### config.mk
export PLATFORM = asap7
export DESIGN_NAME = bcd_key_entry
export DESIGN_NICKNAME = d
export VERILOG_FILES = /design/src/rtl/bcd_key_entry_pkg.sv /design/src/rtl/key_debounce_cnt.sv /design/src/rtl/bcd_key_entry.sv
export SDC_FILE = /design/constraint.sdc
export NUM_CORES = 1
export LEC_CHECK = 0
export BUFFER_PORTS_ARGS = -buffer_cell BUFx4_ASAP7_75t_R
export CAP_MARGIN = 20
export CORE_MARGIN = 3
export CORE_UTILIZATION = 44
export CORNER = WC
export DETAILED_ROUTE_END_ITERATION = 8
export SLEW_MARGIN = 25
export SYNTH_ARGS = -nofsm -noshare
export SYNTH_HDL_FRONTEND = slang
export SYNTH_SLANG_ARGS = --single-unit
export TNS_END_PERCENT = 10
### constraint.sdc
# times in ps, capacitances in fF
create_clock -name clk -period 470 [get_ports clk]
set_input_delay 47 -clock clk [delete_from_list [all_inputs] [get_ports clk]]
set_output_delay 47 -clock clk [all_outputs]
set_load 2 [all_outputs]
### src/rtl/bcd_key_entry_pkg.sv
// Shared types and constants for the debounced BCD keypad entry buffer.
package bcd_key_entry_pkg;

  typedef enum logic [1:0] {
    IDLE       = 2'd0,
    PRESS_DB   = 2'd1,
    HELD       = 2'd2,
    RELEASE_DB = 2'd3
  } key_state_t;

  localparam logic [3:0] BCD_MAX    = 4'd9;
  localparam logic [2:0] MAX_DIGITS = 3'd4;

endpackage

### src/rtl/key_debounce_cnt.sv
// Debounce sample counter plus captured digit and press-stability compare.
// Counter is driven by the owning FSM; o_last flags the final required sample.
module key_debounce_cnt #(
  parameter int DEBOUNCE_CYCLES = 4
) (
  input  logic       clk,
  input  logic       rst,
  input  logic       i_key_valid,
  input  logic [3:0] i_key_bcd,
  input  logic       i_capture,
  input  logic       i_start,
  input  logic       i_inc,
  input  logic       i_clear,
  output logic [3:0] o_cap_digit,
  output logic       o_press_stable,
  output logic       o_last
);

  localparam logic [7:0] LAST_CNT = 8'(DEBOUNCE_CYCLES - 1);

  logic [7:0] r_db_cnt;
  logic [3:0] r_cap_digit;

  always_ff @(posedge clk or posedge rst) begin
    if (rst) begin
      r_db_cnt    <= 8'd0;
      r_cap_digit <= 4'd0;
    end else begin
      if (i_capture) r_cap_digit <= i_key_bcd;
      if (i_clear)      r_db_cnt <= 8'd0;
      else if (i_start) r_db_cnt <= 8'd1;
      else if (i_inc)   r_db_cnt <= r_db_cnt + 8'd1;
    end
  end

  assign o_cap_digit    = r_cap_digit;
  assign o_press_stable = i_key_valid && (i_key_bcd == r_cap_digit);
  assign o_last         = (r_db_cnt == LAST_CNT);

endmodule

### src/rtl/bcd_key_entry.sv
// Debounced keypad digit entry: FSM accepts one digit per press into a
// four-digit shift buffer with count, full, sticky overflow and a one-cycle strobe.
module bcd_key_entry
  import bcd_key_entry_pkg::*;
#(
  parameter int DEBOUNCE_CYCLES = 4
) (
  input  logic        clk,
  input  logic        rst,
  input  logic [3:0]  key_bcd,
  input  logic        key_valid,
  input  logic        clr,
  output logic [15:0] digits,
  output logic [2:0]  count,
  output logic        key_pulse,
  output logic        full,
  output logic        overflow
);

  key_state_t r_state, w_state_nxt;
  logic       w_capture, w_start, w_inc, w_clear, w_accept;
  logic [3:0] w_cap_digit;
  logic       w_press_stable, w_last;

  logic [15:0] r_digits;
  logic [2:0]  r_count;
  logic        r_key_pulse;
  logic        r_overflow;

  key_debounce_cnt #(.DEBOUNCE_CYCLES(DEBOUNCE_CYCLES)) u_db (
    .clk            (clk),
    .rst            (rst),
    .i_key_valid    (key_valid),
    .i_key_bcd      (key_bcd),
    .i_capture      (w_capture),
    .i_start        (w_start),
    .i_inc          (w_inc),
    .i_clear        (w_clear),
    .o_cap_digit    (w_cap_digit),
    .o_press_stable (w_press_stable),
    .o_last         (w_last)
  );

  always_ff @(posedge clk or posedge rst) begin
    if (rst) r_state <= IDLE;
    else     r_state <= w_state_nxt;
  end

  always_comb begin
    w_state_nxt = r_state;
    w_capture   = 1'b0;
    w_start     = 1'b0;
    w_inc       = 1'b0;
    w_clear     = 1'b0;
    w_accept    = 1'b0;
    case (r_state)
      IDLE: begin
        if (key_valid) begin
          w_capture   = 1'b1;
          w_start     = 1'b1;
          w_state_nxt = PRESS_DB;
        end
      end
      PRESS_DB: begin
        if (!w_press_stable) begin
          w_clear     = 1'b1;
          w_state_nxt = IDLE;
        end else if (w_last) begin
          w_accept    = 1'b1;
          w_clear     = 1'b1;
          w_state_nxt = HELD;
        end else begin
          w_inc = 1'b1;
        end
      end
      // Digit changes are deliberately ignored here: only release matters.
      HELD: begin
        if (!key_valid) begin
          w_start     = 1'b1;
          w_state_nxt = RELEASE_DB;
        end
      end
      RELEASE_DB: begin
        if (key_valid) begin
          w_clear     = 1'b1;
          w_state_nxt = HELD;
        end else if (w_last) begin
          w_clear     = 1'b1;
          w_state_nxt = IDLE;
        end else begin
          w_inc = 1'b1;
        end
      end
      default: w_state_nxt = IDLE;
    endcase
  end

  // clr outranks acceptance; non-BCD codes are dropped before the full check.
  always_ff @(posedge clk or posedge rst) begin
    if (rst) begin
      r_digits    <= 16'h0000;
      r_count     <= 3'd0;
      r_key_pulse <= 1'b0;
      r_overflow  <= 1'b0;
    end else begin
      r_key_pulse <= 1'b0;
      if (clr) begin
        r_digits   <= 16'h0000;
        r_count    <= 3'd0;
        r_overflow <= 1'b0;
      end else if (w_accept && (w_cap_digit <= BCD_MAX)) begin
        if (r_count == MAX_DIGITS) begin
          r_overflow <= 1'b1;
        end else begin
          r_digits    <= {r_digits[11:0], w_cap_digit};
          r_count     <= r_count + 3'd1;
          r_key_pulse <= 1'b1;
        end
      end
    end
  end

  assign digits    = r_digits;
  assign count     = r_count;
  assign key_pulse = r_key_pulse;
  assign overflow  = r_overflow;
  assign full      = (r_count == MAX_DIGITS);

endmodule

### Word level (Yosys, flattened, before mapping)

Index checks and enable logic that the tools add are counted.

* register bits: 35

* eq/ne operators: 11
* reduce and logical (&&, ||, !) cells: 9
* add/subtract/negate cells: 2
* multiplexer cells: 36
* $lt $le $gt $ge: 1

Operators by type and width (number)
* 2-to-1 mux 16 bit: 3
* 2-to-1 mux 8 bit: 3
* 2-to-1 mux 1 bit: 17
* 2-to-1 mux 2 bit: 6
* 2-to-1 mux 3 bit: 3
* adder 8 x 1 -> 8 bit (second input constant): 1
* == test 8 x 2 -> 1 bit (second input constant): 1
* one-hot mux 2 bit (4 select lines): 1
* inequality test 2 bit (second input constant): 3
* inequality test 3 x 2 -> 1 bit (second input constant): 2
* one-hot mux 1 bit (2 select lines): 3
* == test 2 bit (second input constant): 2
* == test 4 bit: 1
* <= comparator 4 bit (second input constant): 1
* AND reduction 2 bit: 2
* AND reduction 4 bit: 1
* nonzero test 2 bit: 2
* adder 3 x 1 -> 3 bit (second input constant): 1
* == test 3 bit (second input constant): 1
* nonzero test 3 bit: 1
* == test 2 x 1 -> 1 bit (second input constant): 1
* logical AND 1 bit: 2
* logical NOT 2 bit: 1

### Logic depth before layout (Yosys ltp)

Gate-level depths: netlist of run 1.

* word-level depth: 7
* mapped depth: 7
* depth with buffers taken out: 5

### Modules after synthesis

A second synthesis of run 1 with hierarchy kept.

* cell total of the unflattened synthesis: 205
* area, all modules: 28.475 um^2

Modules (own cells, without submodules)
* bcd_key_entry: cells each 137, times used 1, seq. area each 8.719 um^2, area each 18.735 um^2
* key_debounce_cnt: cells each 68, times used 1, seq. area each 4.549 um^2, area each 9.739 um^2

### Worst setup path before layout of run 1

OpenSTA, ideal clock, no wires.

* path type: register to register
* start: register u_db.r_cap_digit[1] (netlist: u_db.o_cap_digit[1])
* end: register r_overflow (netlist: overflow)
* required time: 435.9 ps
* arrival: 373.4 ps
* cell stages (with the launch flop): 6
* clock period less this slack: 407.5 ps
* buffers on the path: 1
* setup slack: 62.5 ps
* cells stage by stage: DFFASRHQNx1 -> XOR2x2 -> AND4x2 -> BUFx3 -> AND5x1 -> OA21x2

* longest elaborated chain between the ends: 7
* elaborated cells on any way between the ends: 8
* classes of those cells: 1 x order compare; 1 x eq/ne; 2 x mux; 4 x reduce/logical

RTL lines
* start, declared: line key_debounce_cnt.sv:22 `logic [3:0] r_cap_digit;`
* start signal, assigned: line key_debounce_cnt.sv:29 `if (i_capture) r_cap_digit <= i_key_bcd;`
* == test 4 bit: line key_debounce_cnt.sv:37 `assign o_press_stable = i_key_valid && (i_key_bcd == r_cap_digit);`
* logical AND 1 bit: line key_debounce_cnt.sv:37
* 2-to-1 mux 1 bit: line bcd_key_entry.sv:65 `if (!w_press_stable) begin`
* 2-to-1 mux 1 bit: line bcd_key_entry.sv:56 `case (r_state)`
* logical AND 1 bit (*): line bcd_key_entry.sv:111 `end else if (w_accept && (w_cap_digit <= BCD_MAX)) begin`
* nonzero test 2 bit (no line) (*)
* AND reduction 2 bit (no line) (*)
* end signal, assigned: line bcd_key_entry.sv:104 `r_overflow <= 1'b0;`
* end signal, assigned: line bcd_key_entry.sv:110 `r_overflow <= 1'b0;`
* end signal, assigned: line bcd_key_entry.sv:113 `r_overflow <= 1'b1;`
* end, declared: line bcd_key_entry.sv:28 `logic r_overflow;`

Mark *: on every way between the ends. The rest lies on a longest branch, timed or not.
A chain may end at the register's enable or synchronous reset.

### Worst setup path after layout of run 1

* start: register u_db.r_cap_digit[0] (netlist: u_db.o_cap_digit[0])
* end: register u_db.r_db_cnt[1]

* longest elaborated chain between the ends: 5
* elaborated cells on any way between the ends: 8
* classes of those cells: 1 x eq/ne; 5 x mux; 2 x reduce/logical

RTL lines
* == test 4 bit (*): line key_debounce_cnt.sv:37
* logical AND 1 bit (*): line key_debounce_cnt.sv:37
* 2-to-1 mux 1 bit: line bcd_key_entry.sv:65
* one-hot mux 1 bit (2 select lines): line bcd_key_entry.sv:56
* nonzero test 3 bit (no line) / 2-to-1 mux 8 bit (equally long branches)
* end signal, assigned: line key_debounce_cnt.sv:32 `else if (i_inc) r_db_cnt <= r_db_cnt + 8'd1;`
* end, declared: line key_debounce_cnt.sv:21 `logic [7:0] r_db_cnt;`

Marks and branches as above.

==> results.md, run 1 <==
* Tmin final at 422 ps
* Synth unique cells at 30
* Clock Tree Root: BUFx2
* Max-cap violations at 0
* Share of cells above drive strength 1 at between 20 and 30%
* Mapped Area at 31.2 sq um
* Width of the chip at roughly 14 um
* Top cells by area, synth: DFFASRHQNx1, AND5x1, NOR2x1
* ANT cells at 0
* Critical path endpoint category: flop
* Core Area at approximately 68 sq um
* Fill cells at just under 400
* HP Class: primary input to async pin
* CP max FO at 9
* Sequential share of the synthesized area at a little over two fifths
* Buf+Inv Stages, Crit Path at 0
* GRT Residual Overflow at 0
* Area of the multi-input gates at roughly 15 sq um
* Clk pin slew, worst setup/hold paths at about 57 ps
* Cts bufs inserted at 5
* Net Switching at slightly above 0.00008 W
* Placed cells at around 340
* Final Non-Filler Cells at about 350
* Sink Count at 35
* WP depth at 4
* Vias post-DR at 2216
* Die height at 14.4 um
* Port Buf Inserts at 29
* H-Tree Depth at 2
* Synth top area share at around 43%
* Total power at 0.000199 W
* Switching fraction of total power at between 40% and 50%
* Syn Area/Cell at around 0.14 sq um
* Vias in the first global route at a little over 2000
* DRT antenna net count at 0
* Final hold vios at 0
* Drt wl/cell at between 1.5 and 2 um
* Worst reg-to-reg path cell count at 4
* PD cells at 5290 nW/um^2
* Final nets at 294
* Simple-gate share of the synthesized area at between 20% and 30%
* I/O Pins at 30
* Actual slew at the worst max-slew pin at ~120 ps
* Std-Cell Rows at 30
* Crit path max-delay cell type: DFFASRHQNx1
* Synth area leader: DFFASRHQNx1
* First-pass GRT wire length at just over 1000 um
* Unrepaired setup endpoints after global routing: no
* Worst Skew at around 9.4 ps
* Comb power frac at 46.0%
* CP Data Required Time at between 500 and 600 ps
* DP HPWL at around 470 um
* Commonest register cell after synthesis: DFFASRHQNx1
* Clock network fraction of design power at 22.9%
* F_max at between 2000 and 2500 MHz
* Critical Path, Cell by Cell: XOR2x2 > AND4x2 > AND3x1 > OA211x2
* XOR/XNOR Fraction of Synth Area at between 5 and 6%
* Pint at between 0.0001 and 0.00015 W
* Adder-cell area share of the yosys netlist at 0%
* Initial core utilization at a little under half
* Area delta synth->final at 20.8%
* Setup CP Type: flop to flop
* Sequential share of power at between 30% and 40%
* Syn. warnings at 1
* Post-synth ARST share at 100%
* Latest clock arrival within the worst-skew pair at 79 ps
* Largest net degree at the start of global routing at 26
* Flop and latch count out of synthesis at 35
* Die footprint at about 210 sq um
* # setup viols final at 0
* Clock Path Buffers at 2
* Via density at about 6.4
* Slowest stage delay, CP at roughly 120 ps
* Cells after synthesis at 223
* Status: finished, final reports clean
* Detailed Route WL at a little over 600 um
* Iter 0 DRT Violations at 65
* Peak VDD IR at ~1.8 mV
* Top-count cell post-synth: DFFASRHQNx1
* Leakage power at around 430 nW
* CTS tree: done
* Compound-cell area share of the yosys netlist at about 16%
* Cell family with most CP delay: simple AND/OR/NAND/NOR gates
* Crit start category: flop
* Top post-synthesis cells by count: DFFASRHQNx1, INVx1, NOR2x1, AO21x1, AND5x1
* GPL Wtd Cong at approximately 0.52
* GRT Util Overall at between 3 and 4%
* Hold WS at 8.92 ps
* Setup TNS at 0 ps
* Period utilization at between 80 and 90%
* Largest family of logic cells by synthesized area: simple AND/OR/NAND/NOR gates
* Reg area at roughly 13 sq um
* Slew Viols, Final at 0
* Relative slew slack at between 60% and 70%
* DR pass1 iterations at 4
* CTS resizes at 0
* Crit path arrival time at ~470 ps
* DRC viols at 0
==> routing by layer <==
metal | routed length (um) | vias to the layer above | GRT usage, %
M1 | - | 851 | -
M2 | 253 | 1237 | 8.32
M3 | 302 | 107 | 7.04
M4 | 54 | 21 | 1.63
M5 | 10 | 0 | 0.915
M6 | 0 | 0 | 0
M7 | 0 | - | 0
==> flip-flops by register name, indices dropped and copies added, names as in the netlist <==
| name | cells |
|---|---|
| count | 3 |
| digits | 16 |
| key_pulse | 1 |
| overflow | 1 |
| r_state | 2 |
| u_db.o_cap_digit | 4 |
| u_db.r_db_cnt | 8 |
==> kinds of logic after synthesis <==
logic type | Yosys count
other cells | 1
simple gates | 78
flops | 35
xor+xnor | 11
buf+inv | 52
compound gates | 46
==> cell type report <==
cell class                 instances  share of cell area (%)
sequential                        35                    35.2
inverter                          32                    3.79
timing repair buffer              42                    11.2
tie                               35                    4.06
clock buffer                       7                    1.97
clock inverter                     1                   0.193
tap                               60                    4.64
multi-input combinational        135                    39.0
==> placed cells by master, fill, tap and decap left out, types with 5 or more instances in the layout <==
cell and count:
INVx1 30, OA21x2 10, NOR2x1 24, XOR2x2 7, OR4x1 5, NAND2x1 8, AND3x1 5, OR3x1 5
BUFx4 29, AND5x1 20, BUFx2 13, AO21x1 22, DFFASRHQNx1 35, TIEHIx1 35, OA211x2 5
==> worst register-to-register path, stage by stage, from the launching register on <==
cell	delay, ps
DFFASRHQNx1	119
XOR2x2	62
AND4x2	80
AND3x1	79
OA211x2	57
==> power by group through the flow <==
stage / combinational (W) / clock [W] / sequential (W)
after floorplan: 0.0000789 / 0 / 0.0000657
after detailed placement: 0.0000910 / 0 / 0.0000637
after global routing: 0.0000966 / 0.0000488 / 0.0000629
after global placement: 0.0000901 / 0 / 0.0000636
final: 0.0000916 / 0.0000456 / 0.0000621
after CTS: 0.0000916 / 0.0000467 / 0.0000621
==> timing repair <==
action	in CTS	in global routing
setup buffers	0	0
hold endpoints to repair	9	0
hold buffers	1	0
==> per-stage QoR <==
| stage | instance area [sq um] | worst slack [ps] | utilization, % |
|---|---|---|---|
| 5_1_grt | 37.7 | 34.5 | 55.6 |
| 2_1_floorplan | 32.7 | 62.5 | - |
| 4_1_cts | 37.7 | 49.5 | 55.6 |
| 6_report | 37.7 | 48.5 | 55.6 |
| 3_3_place_gp | 36.5 | 58.2 | 53.8 |
| 3_5_place_dp | 36.8 | 56.1 | 54.3 |
==> worst paths after layout <==
kind / startpoint / to / slack (ps)
worst min-delay path: rst / digits[9] / 9
max in group asynchronous: rst / digits[2] / 363
worst min register to register: digits[12] / digits[12] / 97
worst max-delay path: u_db.o_cap_digit[0] / u_db.r_db_cnt[1] / 48
worst max register to register: u_db.o_cap_digit[0] / u_db.r_db_cnt[1] / 48
min in group clk: key_bcd[2] / u_db.o_cap_digit[2] / 10
Note: power is estimated with default switching activity, not from simulation.
==> inputs of run 2 (changes only) <==
Settings changed: CORE_UTILIZATION 44 to 28.
==> run 2 against run 1 <==
  * Worst hold slack improved by 0.43 ps
  * Critical path depth rose by 2
  * Via count fell by 0.72%
==> results.md, run 2 (same netlist as run 1, synthesis figures left out) <==
* Leakage power at around 430 nW
* F_max at ~2300 MHz
* Die footprint at approximately 270 sq um
* GRT Residual Overflow at 0
* M3 WL at about 300 um
* Drt wl/cell at roughly 1.8 um
* DRC viols at 0
* Std-Cell Rows at 38
* I/O Pins at 30
* CP Data Required Time at ~500 ps
* Number of setup buffers added after CTS at 0
* Initial core utilization at 28.9%
* Worst Skew at ~8.7 ps
* First-pass GRT wire length at around 1000 um
* Top Usage Layer GRT: M2
* Hold_buf cts at 1
* Detailed Route WL at roughly 640 um
* M4 Use GR at between 1 and 1.5%
* Status: finished, final reports clean
* Final Instance Area at ~38 sq um
* Crit path arrival time at 476 ps
* Flop2flop setup slack at 36 ps
* Slowest stage delay, CP at around 120 ps
* Die height at 16.6 um
* WL M4 at roughly 42 um
* Width of the chip at around 17 um
* Hold path startpoint: key_bcd[2]
* Latest clock arrival within the worst-skew pair at ~77 ps
* Unrepaired setup endpoints after global routing: no
* HP Class: primary input to flop
* Final hold vios at 0
* M3 Usage GRT at about 5.2%
* Actual slew at the worst max-slew pin at about 120 ps
* Most frequent cells in the layout: DFFASRHQNx1, TIEHIx1, INVx1
* # setup viols final at 0
* Core Area at 108 sq um
* Iter 0 DRT Violations at 29
* Vias in the first global route at 2047
* CTS tree: done
* Area of the multi-input gates at roughly 15 sq um
* H-Tree Depth at 2
* Cts bufs inserted at 5
* Relative slew slack at 63.8%
* R2r endpoint: digits[12]
* Via density at 6.04
* DRT antenna net count at 0
* M2 Wirelength at 275 um
* Post-DP Area at roughly 37 sq um
* Sink Count at 35
* Area delta synth->final at 22.4%
* Cell mode on critical path: OR4x1
* CP max FO at 18
* Clock Path Buffers at 2
* CTS resizes at 0
* Port Buf Inserts at 29
* DP HPWL at between 400 and 500 um
* DR pass1 iterations at 3
* GRT Util Overall at 2.79%
* Max-cap violations at 0
* Setup CP Type: flop to flop
* Critical Path, Cell by Cell: BUFx2 > XNOR2x1 > OR4x1 > OR4x1 > BUFx3 > AOI221x1
* GPL Wtd Cong at just over 0.5
* PD cells at roughly 5000 nW/um^2
* R2r startpoint: u_db.o_cap_digit[1]
* Worst Hold Depth at 2
* GR Util M2 at approximately 6.4%
* Hold Path End: u_db.o_cap_digit[2]
* Period utilization at slightly above 90%
* Max reg flops at 16
* Fill cells at about 540
* Reg area at 13.3 sq um
* Critical path endpoint category: flop
* Largest net degree at the start of global routing at 26
* Peak VDD IR at between 1 and 1.5 mV
* Slew Viols, Final at 0
* ANT cells at 0
* Tmin final at 434 ps
* Crit path max-delay cell type: DFFASRHQNx1
* Clk pin slew, worst setup/hold paths at 50 ps
* Vias post-DR at 2200
* Setup TNS at 0 ps
* Share of cells above drive strength 1 at slightly below 30%
* Worst reg-to-reg path cell count at 6
* Clock Tree Root: BUFx2
* Final nets at 296
* Crit start category: flop
-- run 2: power by group --
part           switching [W]  internal [W]   total, W
Sequential        0.00000914     0.0000546  0.0000638
Clock              0.0000217     0.0000211  0.0000428
Combinational      0.0000497     0.0000392  0.0000892
-- run 2: area by class of cell --
cell class	instances	area share, %
inverter	32	3.74
tap	76	5.80
timing repair buffer	44	11.3
clock buffer	7	1.95
sequential	35	34.7
tie	35	4.01
multi-input combinational	135	38.4
-- run 2: worst max path at each step --
stage,start,end,slack [ps],depth (start not counted)
after global placement,u_db.o_cap_digit[1],digits[12],50,6
after detailed placement,u_db.o_cap_digit[1],digits[12],45,6
after floorplan,u_db.o_cap_digit[1],overflow,63,5
after global routing,u_db.o_cap_digit[1],digits[12],22,6
after CTS,u_db.o_cap_digit[1],digits[12],37,6
final,u_db.o_cap_digit[1],digits[12],36,6
-- run 2: per-stage QoR --
step                power [W]  hold WS (ps)  util, %  worst slack (ps)  cells
floorplan            0.000145          61.8        -              62.5    257
global placement     0.000153          98.1     34.3              50.4    354
detailed placement   0.000154          82.2     34.6              45.3    356
CTS                  0.000197          5.64     35.3              36.8    364
global route         0.000205          1.69     35.3              21.9    364
finish               0.000196          9.35     35.3              35.7    364
-- run 2: worst max-delay path, delay by kind of cell, from the launching register on --
| family | cells | cell delay, ps |
|---|---|---|
| flops | 1 | 123 |
| simple gates | 2 | 113 |
| buf+inv | 2 | 101 |
| xor+xnor | 1 | 31 |
| compound gates | 1 | 30 |
-- run 2: metal layers --
metal | vias to the layer above | share of wire (%)
M2 | 1242 | 43
M5 | 2 | 2.7
M7 | - | 0
M1 | 855 | -
M3 | 79 | 47
M4 | 22 | 6.6
M6 | 0 | 0
==> inputs of run 3 (changes only) <==
Settings changed: CTS_CLUSTER_SIZE from default to 8.
Clock period 470 ps to 500 ps, I/O delays scaled along.
==> run 3 against run 2 <==
  * Sequential power down 3.3%
  * Cell count down 0.82%
  * Sequential cell count is the same
  * Via count is 0.91% lower
  * First-iteration DRC count increased by 140%
  * Die area is the same
  * Clock power fell by 7.0%
  * Setup slack improved by 3.7 ps
  * Worst hold slack got worse by 0.20 ps
  * Clock-buffer cell count is 1 lower
  * Critical path type unchanged
  * Largest power group unchanged
==> results.md, run 3 (same netlist as run 1, synthesis figures left out) <==
* Status: finished, final reports clean
* ANT cells at 0
* Period utilization at between 90% and 100%
* H-Tree Depth at 2
* Detailed Route WL at 645 um
* Via density at just over 6
* Critical Path, Cell by Cell: XOR2x2 > AND4x2 > BUFx3 > AND5x1 > AO21x1
* First-pass GRT wire length at approximately 1000 um
* Hold WS at approximately 9.1 ps
* Crit path max-delay cell type: DFFASRHQNx1
* Port Buf Inserts at 29
* CTS tree: done
* GRT Residual Overflow at 0
* Buf+Inv Stages, Crit Path at 1
* Slowest stage delay, CP at roughly 140 ps
* PD cells at slightly below 5000 nW/um^2
* GPL Wtd Cong at roughly 0.5
* Drt wl/cell at 1.79 um
* DR pass1 iterations at 4
* DRC viols at 0
* Crit start category: flop
* Relative slew slack at about 64%
* DP HPWL at 492 um
* Die height at 16.6 um
* Sink Count at 35
* Width of the chip at approximately 17 um
* Hold_buf cts at 1
* Clk pin slew, worst setup/hold paths at ~57 ps
* Die footprint at approximately 270 sq um
* Setup TNS at 0 ps
* Vias in the first global route at 2006
* F_max at about 2200 MHz
* Final hold vios at 0
* Std-Cell Rows at 38
* GRT Util Overall at under 10%
* Cell family with most CP delay: simple AND/OR/NAND/NOR gates
* Number of setup buffers added after CTS at 0
* Core Area at 108 sq um
* Vias post-DR at approximately 2200
* Peak VDD IR at between 1 and 1.5 mV
* Max reg flops at 16
* Iter 0 DRT Violations at 70
* Final nets at 292
* Cts bufs inserted at 5
* Worst Skew at 8.92 ps
* HP Class: primary input to async pin
* Crit path arrival time at 515 ps
* Actual slew at the worst max-slew pin at 116 ps
* # setup viols final at 0
* Slew Viols, Final at 0
* Setup CP Type: flop to flop
* CTS resizes at 0
* CP max FO at 14
* Most frequent cells in the layout: DFFASRHQNx1, TIEHIx1, INVx1
* DRT antenna net count at 0
* Share of cells above drive strength 1 at around 28%
* Largest net degree at the start of global routing at 26
* CP Data Required Time at around 550 ps
* I/O Pins at 30
* Latest clock arrival within the worst-skew pair at 80 ps
* Critical path endpoint category: flop
* Leakage power at between 400 and 500 nW
* Max-cap violations at 0
* Clock Tree Root: BUFx2
* Area delta synth->final at 21.7%
* Unrepaired setup endpoints after global routing: no
* Tmin final at around 460 ps
* Initial core utilization at 28.9%
* Clock Path Buffers at 2
-- run 3: cell types whose count changed in the layout (fill, tap and decap cells not counted), sizes merged --
cell,delta
BUF,-5
INV,+2
-- run 3: layout make-up --
cell class / instances / area, sq um
clock buffers: 6 / 0.569
clock inverters: 2 / 0.175
fillers: 551 / 70.1
inverters: 32 / 1.43
multi-input cells: 135 / 14.7
flip-flops and latches: 35 / 13.3
well taps: 76 / 2.22
tie cells: 35 / 1.53
repair buffers: 40 / 4.10
-- run 3: path summary, 6_finish.rpt --
path                                      from                   to  slack, ps  cells after the start
max in group asynchronous                  rst            digits[1]        401                      4
min in group clk                    key_bcd[0]  u_db.o_cap_digit[0]         10                      2
hold reg to reg                     digits[12]           digits[12]         97                      1
setup / recovery           u_db.o_cap_digit[1]           digits[11]         39                      5
setup reg to reg           u_db.o_cap_digit[1]           digits[11]         39                      5
hold / removal                             rst             count[0]          9                      3
-- run 3: per-stage QoR --
step                      setup WS [ps]  std cells  power, W  instance area, sq um  utilization, %
after global routing               24.2        361  0.000192                  38.0            35.1
after floorplan                    92.5        257  0.000136                  32.7               -
after global placement             51.6        350  0.000143                  36.8            34.1
after CTS                          39.5        361  0.000184                  38.0            35.1
after detailed placement           48.4        352  0.000145                  37.1            34.4
final                              39.4        361  0.000183                  38.0            35.1
-- run 3: routing by layer --
metal  vias to the layer above  track usage [%]  wire length, um
M1                         847                -                -
M2                        1208             6.44              266
M3                         105             5.20              306
M4                          20             1.20               54
M5                           0            0.836               18
M6                           0                0                0
M7                           -                0                0
-- run 3: where the power goes --
group / total, W / switching [W] / leakage, nW / internal (W)
combinational: 0.0000818 / 0.0000454 / 350 / 0.0000361
clock: 0.0000398 / 0.0000235 / 11.8 / 0.0000163
sequential: 0.0000617 / 0.0000103 / 67.5 / 0.0000513
-- run 3: worst register-to-register path: stages, from the launching register on --
cell	delay, ps
DFFASRHQNx1	137
XOR2x2	67
AND4x2	86
BUFx3	57
AND5x1	62
AO21x1	26
